<file path="src/rtl/dmem_pkg.sv">
// Shared definitions for the data-memory stream reader.
// Holds the data-memory geometry (kept in step with the data memory itself),
// the derived word-index and word-count widths, the reader state encoding,
// and a helper that turns a word index into a word-aligned byte address.
package dmem_pkg;

  localparam int DATA_BIT_WIDTH = 32;
  localparam int DMEMADDRBITS   = 13;
  localparam int DMEMWORDBITS   = 2;
  localparam int DMEMWORDS      = 2048;

  localparam int IDXW = DMEMADDRBITS - DMEMWORDBITS;
  localparam int CNTW = IDXW + 1;

  typedef enum logic [1:0] {
    IDLE   = 2'd0,
    FETCH  = 2'd1,
    PRIME  = 2'd2,
    STREAM = 2'd3
  } state_t;

  // Word index placed in the decoded byte-address field; every other bit is 0.
  function automatic logic [DATA_BIT_WIDTH-1:0] word_to_byte_addr(input logic [IDXW-1:0] idx);
    logic [DATA_BIT_WIDTH-1:0] a;
    a = '0;
    a[DMEMADDRBITS-1:DMEMWORDBITS] = idx;
    return a;
  endfunction

endpackage

</file>
<file path="src/rtl/dmem_stream_reader.sv">
// Sequential read engine for the registered-address data memory.
// Reads `count` consecutive words starting at the word addressed by
// `startAddr` and presents them in order on a valid/ready stream.
//
// Ports:
//   clk        single clock, all state on posedge
//   reset      asynchronous, active-low
//   start      request, sampled only while idle
//   startAddr  byte address of the first word
//   count      number of words (0 gives an immediate done pulse)
//   abort      synchronous cancel of a run in progress, no done pulse
//   memAddr    byte address to the data memory
//   memData    data memory read data (address registered at previous edge)
//   outData    stream word
//   outValid   stream word valid
//   outReady   consumer accepts; transfer = outValid & outReady
//   busy       high whenever a run is in progress
//   done       one-cycle pulse after the final transfer
//
// state  | meaning
// IDLE   | waiting for start; memAddr parked on idx
// FETCH  | first word address presented to memory
// PRIME  | first word arriving; next address presented
// STREAM | outValid high; one word per accepted transfer
module dmem_stream_reader
  import dmem_pkg::*;
(
  input  logic                      clk,
  input  logic                      reset,
  input  logic                      start,
  input  logic [DATA_BIT_WIDTH-1:0] startAddr,
  input  logic [CNTW-1:0]           count,
  input  logic                      abort,
  output logic [DATA_BIT_WIDTH-1:0] memAddr,
  input  logic [DATA_BIT_WIDTH-1:0] memData,
  output logic [DATA_BIT_WIDTH-1:0] outData,
  output logic                      outValid,
  input  logic                      outReady,
  output logic                      busy,
  output logic                      done
);

  state_t          state;
  logic [IDXW-1:0] idx;
  logic [CNTW-1:0] rem;
  logic [IDXW-1:0] addr_idx;
  logic            xfer;
  logic            last_word;

  // Only the decoded word-index field of the start address is meaningful.
  logic unused_addr_bits;
  assign unused_addr_bits = ^{startAddr[DATA_BIT_WIDTH-1:DMEMADDRBITS],
                              startAddr[DMEMWORDBITS-1:0]};

  assign xfer      = outValid & outReady;
  assign last_word = (rem == CNTW'(1));
  assign busy      = (state != IDLE);

  // On an accepted non-final transfer the memory must already be fetching
  // the word after idx so that memData lines up with the advanced idx next
  // cycle; otherwise keep re-reading idx so memData stays valid across stalls.
  always_comb begin
    addr_idx = idx;
    if (state == STREAM && xfer && !last_word) begin
      addr_idx = idx + 1'b1;
    end
  end

  assign memAddr = word_to_byte_addr(addr_idx);

  always_ff @(posedge clk or negedge reset) begin
    if (!reset) begin
      state    <= IDLE;
      idx      <= '0;
      rem      <= '0;
      outData  <= '0;
      outValid <= 1'b0;
      done     <= 1'b0;
    end else begin
      done <= 1'b0;
      // abort beats a same-cycle transfer; the consumer still took that word.
      if (abort && state != IDLE) begin
        state    <= IDLE;
        outValid <= 1'b0;
      end else begin
        case (state)
          IDLE: begin
            if (start) begin
              if (count == '0) begin
                done <= 1'b1;
              end else begin
                idx   <= startAddr[DMEMADDRBITS-1:DMEMWORDBITS];
                rem   <= count;
                state <= FETCH;
              end
            end
          end
          FETCH: begin
            idx   <= idx + 1'b1;
            state <= PRIME;
          end
          PRIME: begin
            outData  <= memData;
            outValid <= 1'b1;
            state    <= STREAM;
          end
          STREAM: begin
            if (xfer) begin
              if (last_word) begin
                outValid <= 1'b0;
                done     <= 1'b1;
                state    <= IDLE;
              end else begin
                outData <= memData;
                idx     <= idx + 1'b1;
                rem     <= rem - 1'b1;
              end
            end
          end
          default: state <= IDLE;
        endcase
      end
    end
  end

endmodule

</file>
<file path="config.mk">
export PLATFORM = asap7
export DESIGN_NAME = dmem_stream_reader
export DESIGN_NICKNAME = d
export VERILOG_FILES = /design/src/rtl/dmem_pkg.sv /design/src/rtl/dmem_stream_reader.sv
export SDC_FILE = /design/constraint.sdc
export NUM_CORES = 1
export LEC_CHECK = 0
export BUFFER_PORTS_ARGS = -buffer_cell BUFx2_ASAP7_75t_R
export CAP_MARGIN = 20
export CORE_AREA = 1.2 1.2 12 12.2
export CORNER = BC
export DETAILED_ROUTE_END_ITERATION = 8
export DIE_AREA = 0 0 13.2 13.4
export GPL_TIMING_DRIVEN = 0
export HOLD_SLACK_MARGIN = 5.0
export PLACE_DENSITY = 0.78
export SLEW_MARGIN = 20
export SYNTH_ARGS = -nofsm -noshare
export SYNTH_HDL_FRONTEND = slang
export SYNTH_SLANG_ARGS = --single-unit
</file>
<file path="constraint.sdc">
# times in ps, capacitances in fF
create_clock -name clk -period 234 [get_ports clk]
set_input_delay 58.5 -clock clk [delete_from_list [all_inputs] [get_ports clk]]
set_output_delay 58.5 -clock clk [all_outputs]
set_load 1 [all_outputs]
</file>
# Yosys cells after proc, flatten, opt, wreduce, memory -nomap -nowiden
# Cells that the tools add are included.
word_totals:
  register_bits: 59
  input_bits: 81
  out_inout_bits: 67
  wordCells: 68
op_classes:
  n_addsub: 2
  n_eq_ne: 12
  mux: 30
  bitwise_logic: 2
  reduce_logical: 16
ops:
  columns: ["cell", "n"]
  rows:
  - ["32-bit 2-to-1 mux", 2]
  - ["32-bit one-hot mux with 2 select lines", 1]
  - ["11-bit 2-to-1 mux", 5]
  - ["12-bit 2-to-1 mux", 4]
  - ["11-bit one-hot mux with 3 select lines", 1]
  - ["12-bit one-hot mux with 2 select lines", 1]
  - ["12-bit by 1-bit == test with 1-bit output (second input constant)", 1]
  - ["12-bit logical NOT", 1]
  - ["6-bit AND reduction", 2]
  - ["12-bit by 1-bit subtractor with 12-bit output (second input constant)", 1]
  - ["11-bit by 1-bit adder with 11-bit output (second input constant)", 1]
  - ["2-bit 2-to-1 mux", 5]
  - ["1-bit 2-to-1 mux", 8]
  - ["2-bit inequality test (second input constant)", 4]
  - ["2-bit one-hot mux with 4 select lines", 1]
  - ["4-bit AND reduction", 2]
  - ["3-bit by 2-bit inequality test with 1-bit output (second input constant)", 2]
  - ["3-bit inequality test (second input constant)", 2]
  - ["2-bit nonzero test", 3]
  - ["3-bit nonzero test", 2]
  - ["2-bit == test (second input constant)", 2]
  - ["1-bit one-hot mux with 2 select lines", 2]
  - ["1-bit logical AND", 3]
  - ["3-bit AND reduction", 1]
  - ["5 further kinds", 5]

# Depth between registers and ports, before layout
# Gate-level depths: netlist of the first run.
logic_depth:
  word_depth: 5
  ltp_mapped: 8
  mapped_depth_nobuf: 6

# Worst setup path after synthesis of the first run
# OpenSTA, ideal clock, no wires.
synth_path:
  path_type: "flip-flop to output port"
  from: "register rem[5]"
  to: "output port memAddr[4]"
  arrival_ps: 187.1
  required_ps: 175.5
  setup_slack_ps: -11.6
  stages_incl_launch_ff: 6
  n_path_buf: 1
  path_cell_list: "DFFASRHQNx1 -> AND4x1 -> AND5x2 -> BUFx2 -> OR3x1 -> XNOR2x2"
synth_via:
  elab_chain_len: 4
synth_lines:
  columns: ["item", "line_no", "text"]
  rows:
  - ["from (decl)", "dmem_stream_reader.sv:45", "logic [CNTW-1:0] rem;"]
  - ["from (signal assigned)", "dmem_stream_reader.sv:93", "rem <= count;"]
  - ["from (signal assigned)", "dmem_stream_reader.sv:116", "rem <= rem - 1'b1;"]
  - ["12-bit by 1-bit == test with 1-bit output", "dmem_stream_reader.sv:56", "assign last_word = (rem == CNTW'(1));"]
  - ["1-bit logical NOT", "dmem_stream_reader.sv:64", "if (state == STREAM && xfer && !last_word) begin"]
  - ["1-bit logical AND", "dmem_stream_reader.sv:64", null]
  - ["11-bit 2-to-1 mux", "dmem_stream_reader.sv:64", null]
  - ["to (decl)", "dmem_stream_reader.sv:34", "output logic [DATA_BIT_WIDTH-1:0] memAddr,"]
# Every way passes these cells.

# Final worst setup path of the first run
layout_path:
  from: "register idx[0]"
  to: "output port memAddr[12]"
layout_via:
  elab_chain_len: 2
layout_lines:
  columns: ["item", "line_no", "text"]
  rows:
  - ["from (decl)", "dmem_stream_reader.sv:44", "logic [IDXW-1:0] idx;"]
  - ["from (signal assigned)", "dmem_stream_reader.sv:92", "idx <= startAddr[DMEMADDRBITS-1:DMEMWORDBITS];"]
  - ["from (signal assigned)", "dmem_stream_reader.sv:99", "idx <= idx + 1'b1;"]
  - ["from (signal assigned)", "dmem_stream_reader.sv:115", "idx <= idx + 1'b1;"]
  - ["11-bit by 1-bit adder with 11-bit output", "dmem_stream_reader.sv:65", "addr_idx = idx + 1'b1;"]
  - ["11-bit 2-to-1 mux", "dmem_stream_reader.sv:64", null]
# Every way passes these cells.

==> results of run 1 <==
cell families after synthesis:
kind of cell,Yosys count,share of synthesized area
compound gates,104,0.2255
xor+xnor,10,0.02996
buf+inv,108,0.1215
flops,59,0.4178
other cells,2,0.001634
simple gates,116,0.2037
placed cells by master (no fill, tap or decap), types with 2 or more instances in the layout:
cell,n
OR2x2,5
OA21x2,40
TIEHIx1,59
BUFx3,43
BUFx6f,7
DFFASRHQNx1,59
OR3x1,50
OR4x1,7
BUFx8,4
TIELOx1,21
AO21x1,9
AND4x1,7
OAI22x1,10
NAND2x1,5
XNOR2x2,10
AND2x2,10
INVx1,62
AO221x1,8
AND3x1,11
AND5x1,2
AO32x1,11
AND2x4,2
BUFx2,126
OA22x2,3
OA211x2,8
AOI22x1,3
NOR2x1,10
OAI21x1,3
BUFx4,9
AOI21x1,8
what timing repair did:
item	4_1_cts	5_1_grt
cloned	0	0
setup buffers	19	7
gates resized for setup	8	7
hold endpoints to repair	0	0
setup endpoints to repair	11	14
pin swaps	15	14
worst reg2reg max path, stage delays in order, from the launching register on:
cell and delay [ps]:
DFFASRHQNx1 45, AND4x2 31, BUFx3 14, BUFx3 15
AND4x1 26, AOI22x1 15, NAND2x1 15, BUFx2 25
AO221x1 26
layer usage:
layer  global-route usage  wire, um
M7                      0         0
M6                      0         0
M5                0.03116        64
M4                0.03313       161
M3                 0.1730       613
M2                 0.2024       476
area by class of cell:
| class | instances | area [sq um] | area share |
|---|---|---|---|
| Multi-Input combinational cell | 230 | 24.70 | 0.3449 |
| Inverter | 63 | 2.785 | 0.03888 |
| Tap cell | 80 | 2.333 | 0.03257 |
| Tie cell | 80 | 3.499 | 0.04886 |
| Sequential cell | 59 | 22.37 | 0.3123 |
| Timing Repair Buffer | 131 | 10.21 | 0.1425 |
| Buffer | 44 | 3.732 | 0.05212 |
| Clock buffer | 16 | 1.997 | 0.02789 |
worst max path at each step:
stage | start | slack (ps) | cells after the start | endpoint
floorplan | state[1] | -5 | 7 | memAddr[12]
global placement | outReady | -29 | 8 | memAddr[12]
detailed placement | outReady | -30 | 8 | memAddr[12]
CTS | state[1] | -58 | 8 | memAddr[12]
global route | idx[1] | -60 | 6 | memAddr[12]
finish | idx[0] | -53 | 6 | memAddr[12]
per-stage QoR:
| step | instance area [sq um] | std cells | utilization | setup TNS, ps |
|---|---|---|---|---|
| floorplan | 57.12 | 477 | - | -5.011 |
| global placement | 67.11 | 662 | 0.5783 | -203.8 |
| detailed placement | 67.11 | 662 | 0.5783 | -213.5 |
| CTS | 71.05 | 697 | 0.6122 | -582.9 |
| global route | 71.62 | 703 | 0.6171 | -604.3 |
| finish | 71.62 | 703 | 0.6171 | -539.2 |
sequential cells by signal (all words and copies together), names as in the netlist:
signal and flops:
idx 11, outData 32, rem 12, state 2, outValid 1, done 1
power by group through the flow:
stage               registers [W]  clock network (W)  logic (W)
global route             0.000795           0.000361    0.00142
floorplan                0.000807                  0   0.000930
CTS                      0.000788           0.000349    0.00132
finish                   0.000785           0.000344    0.00136
detailed placement       0.000825                  0    0.00122
global placement         0.000822                  0    0.00121
==> impl_summary.log, run 1 <==
INFO  metric status = finished, violations left
INFO  metric violated_checks = negative setup slack
INFO  metric coreArea = 116.1 sq um
INFO  metric timing.critical_path.mode_cell = BUFx3
INFO  metric insertion_delay = 46 ps
INFO  metric clock_power_share = 0.138
INFO  metric synth_commonest_cells = 62 x INVx1, 59 x DFFASRHQNx1, 51 x OR3x1
INFO  metric share_of_cells_above_drive_strength_1 = 0.4414
INFO  metric postSynth.asyncResetShare = 1.000
INFO  metric die_area = 176.9 sq um
INFO  metric slowest_cp_cell = DFFASRHQNx1
INFO  metric min_to = idx[7]
INFO  metric hold-worst-slack = 25.68 ps
INFO  metric clock-sinks = 59
INFO  metric finClkSkew = 3.089 ps
INFO  metric final_gp_congestion = 0.5049
INFO  metric timing_worst_slew_pin_value = 206.5 ps
INFO  metric floorplan.io_pins = 148
INFO  metric fmaxAchievable = 3482 MHz
INFO  metric yosys_warnings = 1
INFO  metric syn-instance-count = 399
INFO  metric synth.avg_cell_area = 0.1342 sq um
INFO  metric critical_path_fanouts_max = 7
INFO  metric first_global_vias = 4,345
INFO  metric io_buffer_count = 105
INFO  metric hold_violations = 0
INFO  metric diodes_inserted = 0
INFO  metric detail_route.first_pass.iterations = 4
INFO  metric power.net_switching = 0.0008967 W
INFO  metric setup.worst_path.start_class = register
INFO  metric crit_arrival = 229 ps
INFO  metric worst_r2r_path_depth = 8
INFO  metric globalRoute.totalOverflow = 0
INFO  metric holdCritStartpoint = startAddr[9]
INFO  metric die_w = 13.20 um
INFO  metric crit_buf_inv = 2
INFO  metric cellLeakagePower = 37.56 nW
INFO  metric timing.final.setup_violations = 11
INFO  metric place.detailed.hpwl = 956.4 um
INFO  metric seq_total_area_yosys = 0.4178
INFO  metric root_buffer = BUFx4
INFO  metric timing.final.ws_setup = -53.17 ps
INFO  metric cp.required = 176 ps
INFO  metric internal_power = 0.001592 W
INFO  metric num-fill-cells = 616
INFO  metric flop2flop_setup_slack = 7 ps
INFO  metric drt_wl_total = 1316 um
INFO  metric clk_transition_reported_paths = 16 ps
INFO  metric cts.hold.buffers_added = 0
INFO  metric total_power = 0.002488 W
INFO  metric fin_crit = 287.2 ps
INFO  metric std_cell_rows = 40
INFO  metric worstHoldPathCells = 2
INFO  metric largest_net_degree_at_the_start_of_global_routing = 60
INFO  metric critical-path-top-delay-family = simple AND/OR/NAND/NOR gates
INFO  metric drtIter0Drc = 85
INFO  metric ys.flop_type = DFFASRHQNx1
INFO  metric post-place-ws = -30.27 ps
INFO  metric power_switching_share = 0.3603
INFO  metric start_util = 0.4613
INFO  metric synth.cell_area = 53.54 sq um
INFO  metric cts-htree-levels = 3
INFO  metric cap_violations = 0
INFO  metric synth.most_common_cell = INVx1
INFO  metric dr_total_vias = 4,707
INFO  metric via_per_inst = 6.696
INFO  metric global_route.usage.total = 0.08956
INFO  metric synth.lib_cells_used.distinct = 35
INFO  metric critical_path.reg2reg.endpoint = idx[8]
INFO  metric final_layout_net_count = 699
INFO  metric grt_first_pass_wirelength = 2076 um
INFO  metric post-route-period-util = 1.227
INFO  metric ir_worst_vdd = 13.12 mV
INFO  metric cts_made_buffers = 9
INFO  metric routedWlPerCell = 1.872 um
INFO  metric cp-end-kind = primary output
INFO  metric fp.dieH = 13.40 um
INFO  metric synth.area.top_cells = DFFASRHQNx1 42%, OR3x1 8.3%, OA21x2 7.6%
INFO  metric postSynthRegisterBits = 59
INFO  metric synth_largest_type_area_fraction = 0.4178
INFO  metric power.share.combinational = 0.546
INFO  metric remaining_design_rule_violation_count = 0
INFO  metric power.sequential.fraction = 0.315
INFO  metric tritoncts_clock_tree = done
INFO  metric slowest_delay = 40 ps
INFO  metric cts.path.max_buffers = 2
INFO  metric grt_setup_unrepaired = yes
INFO  metric critical_path.reg2reg.startpoint = rem[5]
INFO  metric final-max-slew-violation-count = 0
INFO  metric route.antenna.remaining_nets = 0
INFO  metric cell_type_with_the_highest_aggregate_area_in_the_netlist = DFFASRHQNx1
INFO  metric critical_path.cell_chain = BUFx3 > OR4x1 > OR3x2 > OR3x1 > XNOR2x2 > BUFx3
INFO  metric layout-area-overhead-vs-synth = 33.77%
INFO  metric worstSetupPathType = register to primary output
INFO  metric p_per_area = 34,750 nW/um^2
INFO  metric class_of_the_worst_hold_path = input port to register
INFO  metric max-slew-margin-rel = 0.3547
Power figures use the tool's default switching activity.
==> run 2: changes to the inputs <==
==> constraint.sdc (replaced) <==
# times in ps, capacitances in fF
create_clock -name clk -period 250 [get_ports clk]
set_input_delay 62.5 -clock clk [delete_from_list [all_inputs] [get_ports clk]]
set_output_delay 62.5 -clock clk [all_outputs]
set_load 1 [all_outputs]
==> impl_summary.log, run 2 (synthesized netlist as in run 1, its figures left out) <==
INFO  metric power.share.combinational = 0.546
INFO  metric largest_net_degree_at_the_start_of_global_routing = 60
INFO  metric multiInputGateArea = 24.70 sq um
INFO  metric root_buffer = BUFx4
INFO  metric critical_path_fanouts_max = 6
INFO  metric power_switching_share = 0.3706
INFO  metric layout.cells.most_common = BUFx2
INFO  metric final_layout_net_count = 693
INFO  metric reg_top3 = outData: 32 flops, rem: 12 flops, idx: 11 flops
INFO  metric setup.worst_path.start_class = register
INFO  metric post-place-ws = -26.26 ps
INFO  metric std_cell_rows = 40
INFO  metric floorplan.io_pins = 148
INFO  metric hold_violations = 0
INFO  metric max-slew-margin-rel = 0.3512
INFO  metric clock_power_share = 0.130
INFO  metric coreArea = 116.1 sq um
INFO  metric power.sequential.fraction = 0.324
INFO  metric insertion_delay = 46 ps
INFO  metric flop2flop_setup_slack = 25 ps
INFO  metric detailed_place.area = 66.94 sq um
INFO  metric place.detailed.hpwl = 956.9 um
INFO  metric timing_worst_slew_pin_value = 207.6 ps
INFO  metric clk_transition_reported_paths = 16 ps
INFO  metric tritoncts_clock_tree = done
INFO  metric dr_total_vias = 4,540
INFO  metric worstHoldPathCells = 2
INFO  metric cap_violations = 0
INFO  metric drtIter0Drc = 95
INFO  metric fin_area = 70.87 sq um
INFO  metric start_util = 0.4613
INFO  metric finClkSkew = 2.902 ps
INFO  metric routedWlPerCell = 1.869 um
INFO  metric diodes_inserted = 0
INFO  metric first_global_vias = 4,163
INFO  metric grt_setup_unrepaired = yes
INFO  metric layout-area-overhead-vs-synth = 32.38%
INFO  metric drt_wl_total = 1303 um
INFO  metric final_cell_mix = 125 x BUFx2, 62 x INVx1, 59 x DFFASRHQNx1, 59 x TIEHIx1, 50 x OR3x1
INFO  metric critical_path.reg2reg.startpoint = state[0]
INFO  metric p_per_area = 32,150 nW/um^2
INFO  metric timing.final.ws_setup = -47.83 ps
INFO  metric route.antenna.remaining_nets = 0
INFO  metric crit_arrival = 235 ps
INFO  metric class_of_the_worst_hold_path = input port to register
INFO  metric remaining_design_rule_violation_count = 0
INFO  metric cellLeakagePower = 36.89 nW
INFO  metric critical_path.reg2reg.endpoint = rem[0]
INFO  metric final-max-slew-violation-count = 0
INFO  metric cts_made_buffers = 9
INFO  metric share_of_cells_above_drive_strength_1 = 0.4360
INFO  metric clock-sinks = 59
INFO  metric io_buffer_count = 105
INFO  metric power.net_switching = 0.0008445 W
INFO  metric final_gp_congestion = 0.4921
INFO  metric detail_route.first_pass.iterations = 3
INFO  metric globalRoute.totalOverflow = 0
INFO  metric largest_register_ffs = 32
INFO  metric cp-end-kind = primary output
INFO  metric internal_power = 0.001434 W
INFO  metric grt_first_pass_wirelength = 2022 um
INFO  metric cp.required = 188 ps
INFO  metric via_per_inst = 6.514
INFO  metric status = finished, violations left
INFO  metric num-fill-cells = 621
INFO  metric fp.dieH = 13.40 um
INFO  metric worst_setup_endpoint = memAddr[12]
INFO  metric global_route.usage.total = 0.08730
INFO  metric crit_path_start = rem[6]
INFO  metric fin_crit = 297.8 ps
INFO  metric cts-htree-levels = 3
INFO  metric max_flop_register = outData
INFO  metric timing.final.setup_violations = 11
INFO  metric worstSetupPathType = register to primary output
INFO  metric ir_worst_vdd = 11.98 mV
INFO  metric worst_r2r_path_depth = 8
INFO  metric die_w = 13.20 um
INFO  metric fmaxAchievable = 3358 MHz
INFO  metric violated_checks = negative setup slack
INFO  metric register_area = 22.37 sq um
INFO  metric post-route-period-util = 1.191
INFO  metric die_area = 176.9 sq um
INFO  metric cts.path.max_buffers = 2
-- run 2: cell types whose count changed in the layout (fill, tap and decap cells not counted) --
cell	previous run	this run
BUFx2	126	125
BUFx3	43	37
BUFx4f	1	2
BUFx6f	7	6
BUFx8	4	2
INVx3	1	3
INVx4	0	1
-- run 2: layer usage --
layer / global-route usage / share of wire / routed length, um / vias up
M7: 0 / 0 / 0 / -
M4: 0.02208 / 0.11 / 140 / 78
M3: 0.1706 / 0.48 / 619 / 331
M6: 0 / 0 / 0 / 0
M2: 0.2019 / 0.37 / 481 / 2422
M5: 0.03300 / 0.047 / 61 / 0
M1: - / - / - / 1709
-- run 2: worst min path at each step --
stage               slack, ps     end          from
floorplan                  37  rem[8]        rem[8]
global placement           39  rem[8]        rem[8]
global route               28  idx[4]  startAddr[6]
detailed placement         39  rem[8]        rem[8]
finish                     30  idx[6]  startAddr[8]
CTS                        29  idx[4]  startAddr[6]
-- run 2: power by group through the flow --
stage / Sequential [W] / Clock [W] / Combinational, W
2_1_floorplan: 0.000755 / 0 / 0.000869
3_3_place_gp: 0.000770 / 0 / 0.00113
3_5_place_dp: 0.000772 / 0 / 0.00114
4_1_cts: 0.000738 / 0.000301 / 0.00124
5_1_grt: 0.000748 / 0.000313 / 0.00130
6_report: 0.000738 / 0.000297 / 0.00124
-- run 2: cell type report --
| cell class | count | area share |
|---|---|---|
| multi-input combinational | 230 | 0.3485 |
| clock buffer | 13 | 0.02222 |
| clock inverter | 3 | 0.003292 |
| timing repair buffer | 125 | 0.1362 |
| sequential | 59 | 0.3156 |
| tie | 80 | 0.04937 |
| tap | 80 | 0.03292 |
| buffer | 44 | 0.05266 |
| inverter | 63 | 0.03929 |
-- run 2: through the flow --
step	cells	hold WS [ps]	power, W	util	setup TNS (ps)
floorplan	477	37.11	0.001624	-	0
global placement	662	38.54	0.001898	0.5768	-227.4
detailed placement	662	38.51	0.001915	0.5768	-232.4
CTS	695	29.10	0.002277	0.6095	-498.0
global route	697	28.38	0.002359	0.6107	-539.2
finish	697	30.05	0.002279	0.6107	-484.5
-- run 2: critical path, cell delays in order, from the launching register on --
cell and delay [ps]:
DFFASRHQNx1 47, AND4x2 36, AND5x2 32, OR2x6 19, OR3x1 14, XNOR2x2 27
BUFx3 13
-- run 2: repair_timing --
item / 4_1_cts / 5_1_grt
hold buffers: 0 / 0
pin swaps: 19 / 10
resized for setup: 21 / 1
setup buffers: 17 / 3
setup endpoints to repair: 11 / 11
==> run 3: changes to the inputs <==
--- a/config.mk
+++ b/config.mk
@@ -7,13 +7,15 @@
 export LEC_CHECK = 0
 export BUFFER_PORTS_ARGS = -buffer_cell BUFx2_ASAP7_75t_R
 export CAP_MARGIN = 20
-export CORE_AREA = 1.2 1.2 12 12.2
+export CELL_PAD_IN_SITES_DETAIL_PLACEMENT = 1
+export CELL_PAD_IN_SITES_GLOBAL_PLACEMENT = 1
+export CORE_AREA = 1.2 1.2 13.5 13.7
 export CORNER = BC
 export DETAILED_ROUTE_END_ITERATION = 8
-export DIE_AREA = 0 0 13.2 13.4
+export DIE_AREA = 0 0 14.7 14.9
 export GPL_TIMING_DRIVEN = 0
 export HOLD_SLACK_MARGIN = 5.0
-export PLACE_DENSITY = 0.78
+export PLACE_DENSITY_LB_ADDON = 0.1
 export SLEW_MARGIN = 20
 export SYNTH_ARGS = -nofsm -noshare
 export SYNTH_HDL_FRONTEND = slang
==> impl_summary.log, run 3 (synthesized netlist as in run 1, its figures left out) <==
INFO  metric crit_arrival = 234 ps
INFO  metric cellLeakagePower = 37.11 nW
INFO  metric fin_crit = 296.0 ps
INFO  metric route.antenna.remaining_nets = 0
INFO  metric final-instance-count-excl-fill = 708
INFO  metric critical_path_fanouts_max = 5
INFO  metric largest_register_ffs = 32
INFO  metric routedWlPerCell = 2.061 um
INFO  metric globalRoute.totalOverflow = 0
INFO  metric status = finished, violations left
INFO  metric cp-end-kind = primary output
INFO  metric setup.worst_path.start_class = register
INFO  metric dp.cells = 672
INFO  metric max-slew-margin-rel = 0.3651
INFO  metric worstSetupPathType = register to primary output
INFO  metric cp.required = 188 ps
INFO  metric cts.path.max_buffers = 2
INFO  metric root_buffer = BUFx4
INFO  metric via_per_inst = 6.475
INFO  metric clock-sinks = 59
INFO  metric total_power = 0.002322 W
INFO  metric dr_total_vias = 4,584
INFO  metric detail_route.first_pass.iterations = 4
INFO  metric largest_net_degree_at_the_start_of_global_routing = 60
INFO  metric final_cell_mix = 127 x BUFx2, 62 x INVx1, 59 x DFFASRHQNx1, 59 x TIEHIx1, 50 x OR3x1
INFO  metric p_per_area = 32,500 nW/um^2
INFO  metric class_of_the_worst_hold_path = input port to register
INFO  metric final-max-slew-violation-count = 0
INFO  metric m4WireLength = 102 um
INFO  metric insertion_delay = 46 ps
INFO  metric drt-m2-wl = 613 um
INFO  metric layout.cells.most_common = BUFx2
INFO  metric reg_top3 = outData: 32 flops, rem: 12 flops, idx: 11 flops
INFO  metric std_cell_rows = 45
INFO  metric core_utilization_of_the_finished_layout = 0.4796
INFO  metric final_gp_congestion = 0.5373
INFO  metric max_flop_register = outData
INFO  metric clk_transition_reported_paths = 16 ps
INFO  metric cap_violations = 0
INFO  metric io_buffer_count = 105
INFO  metric coreArea = 148.9 sq um
INFO  metric tritoncts_clock_tree = done
INFO  metric global_route.usage.total = 0.08103
INFO  metric hold_violations = 0
INFO  metric grt_first_pass_wirelength = 2272 um
INFO  metric ir_worst_vdd = 5.285 mV
INFO  metric holdCritStartpoint = startAddr[6]
INFO  metric start_util = 0.3595
INFO  metric diodes_inserted = 0
INFO  metric timing.final.ws_setup = -46.02 ps
INFO  metric timing_worst_slew_pin_value = 203.2 ps
INFO  metric post-route-period-util = 1.184
INFO  metric remaining_design_rule_violation_count = 0
INFO  metric grt_setup_unrepaired = yes
INFO  metric critical_path.reg2reg.startpoint = rem[8]
INFO  metric share_of_cells_above_drive_strength_1 = 0.4369
INFO  metric wl_m3 = 665 um
INFO  metric cts-htree-levels = 3
INFO  metric fp.dieH = 14.90 um
INFO  metric die_area = 219.0 sq um
INFO  metric drtIter0Drc = 107
INFO  metric drt_wl_total = 1459 um
INFO  metric place.detailed.hpwl = 1058 um
INFO  metric first_global_vias = 4,424
INFO  metric final_layout_net_count = 694
INFO  metric floorplan.io_pins = 148
INFO  metric fmaxAchievable = 3378 MHz
INFO  metric layout-area-overhead-vs-synth = 33.41%
INFO  metric hold-worst-slack = 29.37 ps
INFO  metric violated_checks = negative setup slack
INFO  metric crit_path_start = rem[8]
INFO  metric cts_made_buffers = 9
INFO  metric finClkSkew = 2.540 ps
INFO  metric timing.final.setup_violations = 11
INFO  metric die_w = 14.70 um
[run 3: cell types whose count changed in the layout (fill, tap and decap cells not counted), sizes merged]
cell / previous run / this run
INV: 66 / 65
BUF: 182 / 184
[run 3: metal layers]
metal	global-route usage	part of all wire
M2	0.1884	0.42
M3	0.1542	0.46
M4	0.01958	0.070
M5	0.03450	0.053
M6	0	0
M7	0	0
[run 3: worst max-delay path, cell delays in order, from the launching register on]
cell	delay, ps
DFFASRHQNx1	44
AND4x2	34
AND5x2	33
OR2x6	20
OR3x1	14
XNOR2x2	27
BUFx3	13
[run 3: layout make-up]
type,instances,area (sq um)
Tie cell,80,3.499
Buffer,44,3.718
Tap cell,90,2.624
Multi-Input combinational cell,230,24.70
Inverter,63,2.785
Timing Repair Buffer,126,9.754
Sequential cell,59,22.37
Clock buffer,14,1.808
Fill cell,1093,77.51
Clock inverter,2,0.1750
[run 3: metrics by stage]
stage	area (sq um)	setup WS, ps	TNS (ps)
2_1_floorplan	56.95	0.3902	0
3_3_place_gp	67.23	-28.87	-259.5
3_5_place_dp	67.23	-28.71	-257.5
4_1_cts	71.18	-48.70	-496.0
5_1_grt	71.43	-54.79	-557.7
6_report	71.43	-46.02	-463.6
[run 3: path summary, 6_finish.rpt]
path | slack, ps | endpoint | depth (start not counted)
hold reg to reg | 46 | outValid | 1
setup reg to reg | 26 | outData[2] | 7
max in group asynchronous | 155 | rem[8] | 1
hold / removal | 29 | idx[4] | 2
min in group asynchronous | 55 | outData[19] | 1
setup / recovery | -46 | memAddr[12] | 6
[run 3: report_power, final]
group	internal (W)	leakage (nW)	total (W)	switching, W
clock network	0.000185	1.62	0.000326	0.000141
registers	0.000628	7.07	0.000736	0.000107
logic	0.000653	28.4	0.00126	0.000607
total	0.00147	37.1	0.00232	0.000856
[run 3: repair_timing]
action                     4_1_cts  5_1_grt
hold endpoints to repair         0        0
pin swaps                        9        6
hold buffers                     0        0
gates resized for setup         16        7
gates cloned                     0        0
setup endpoints to repair       11       11
setup buffers                   18        3
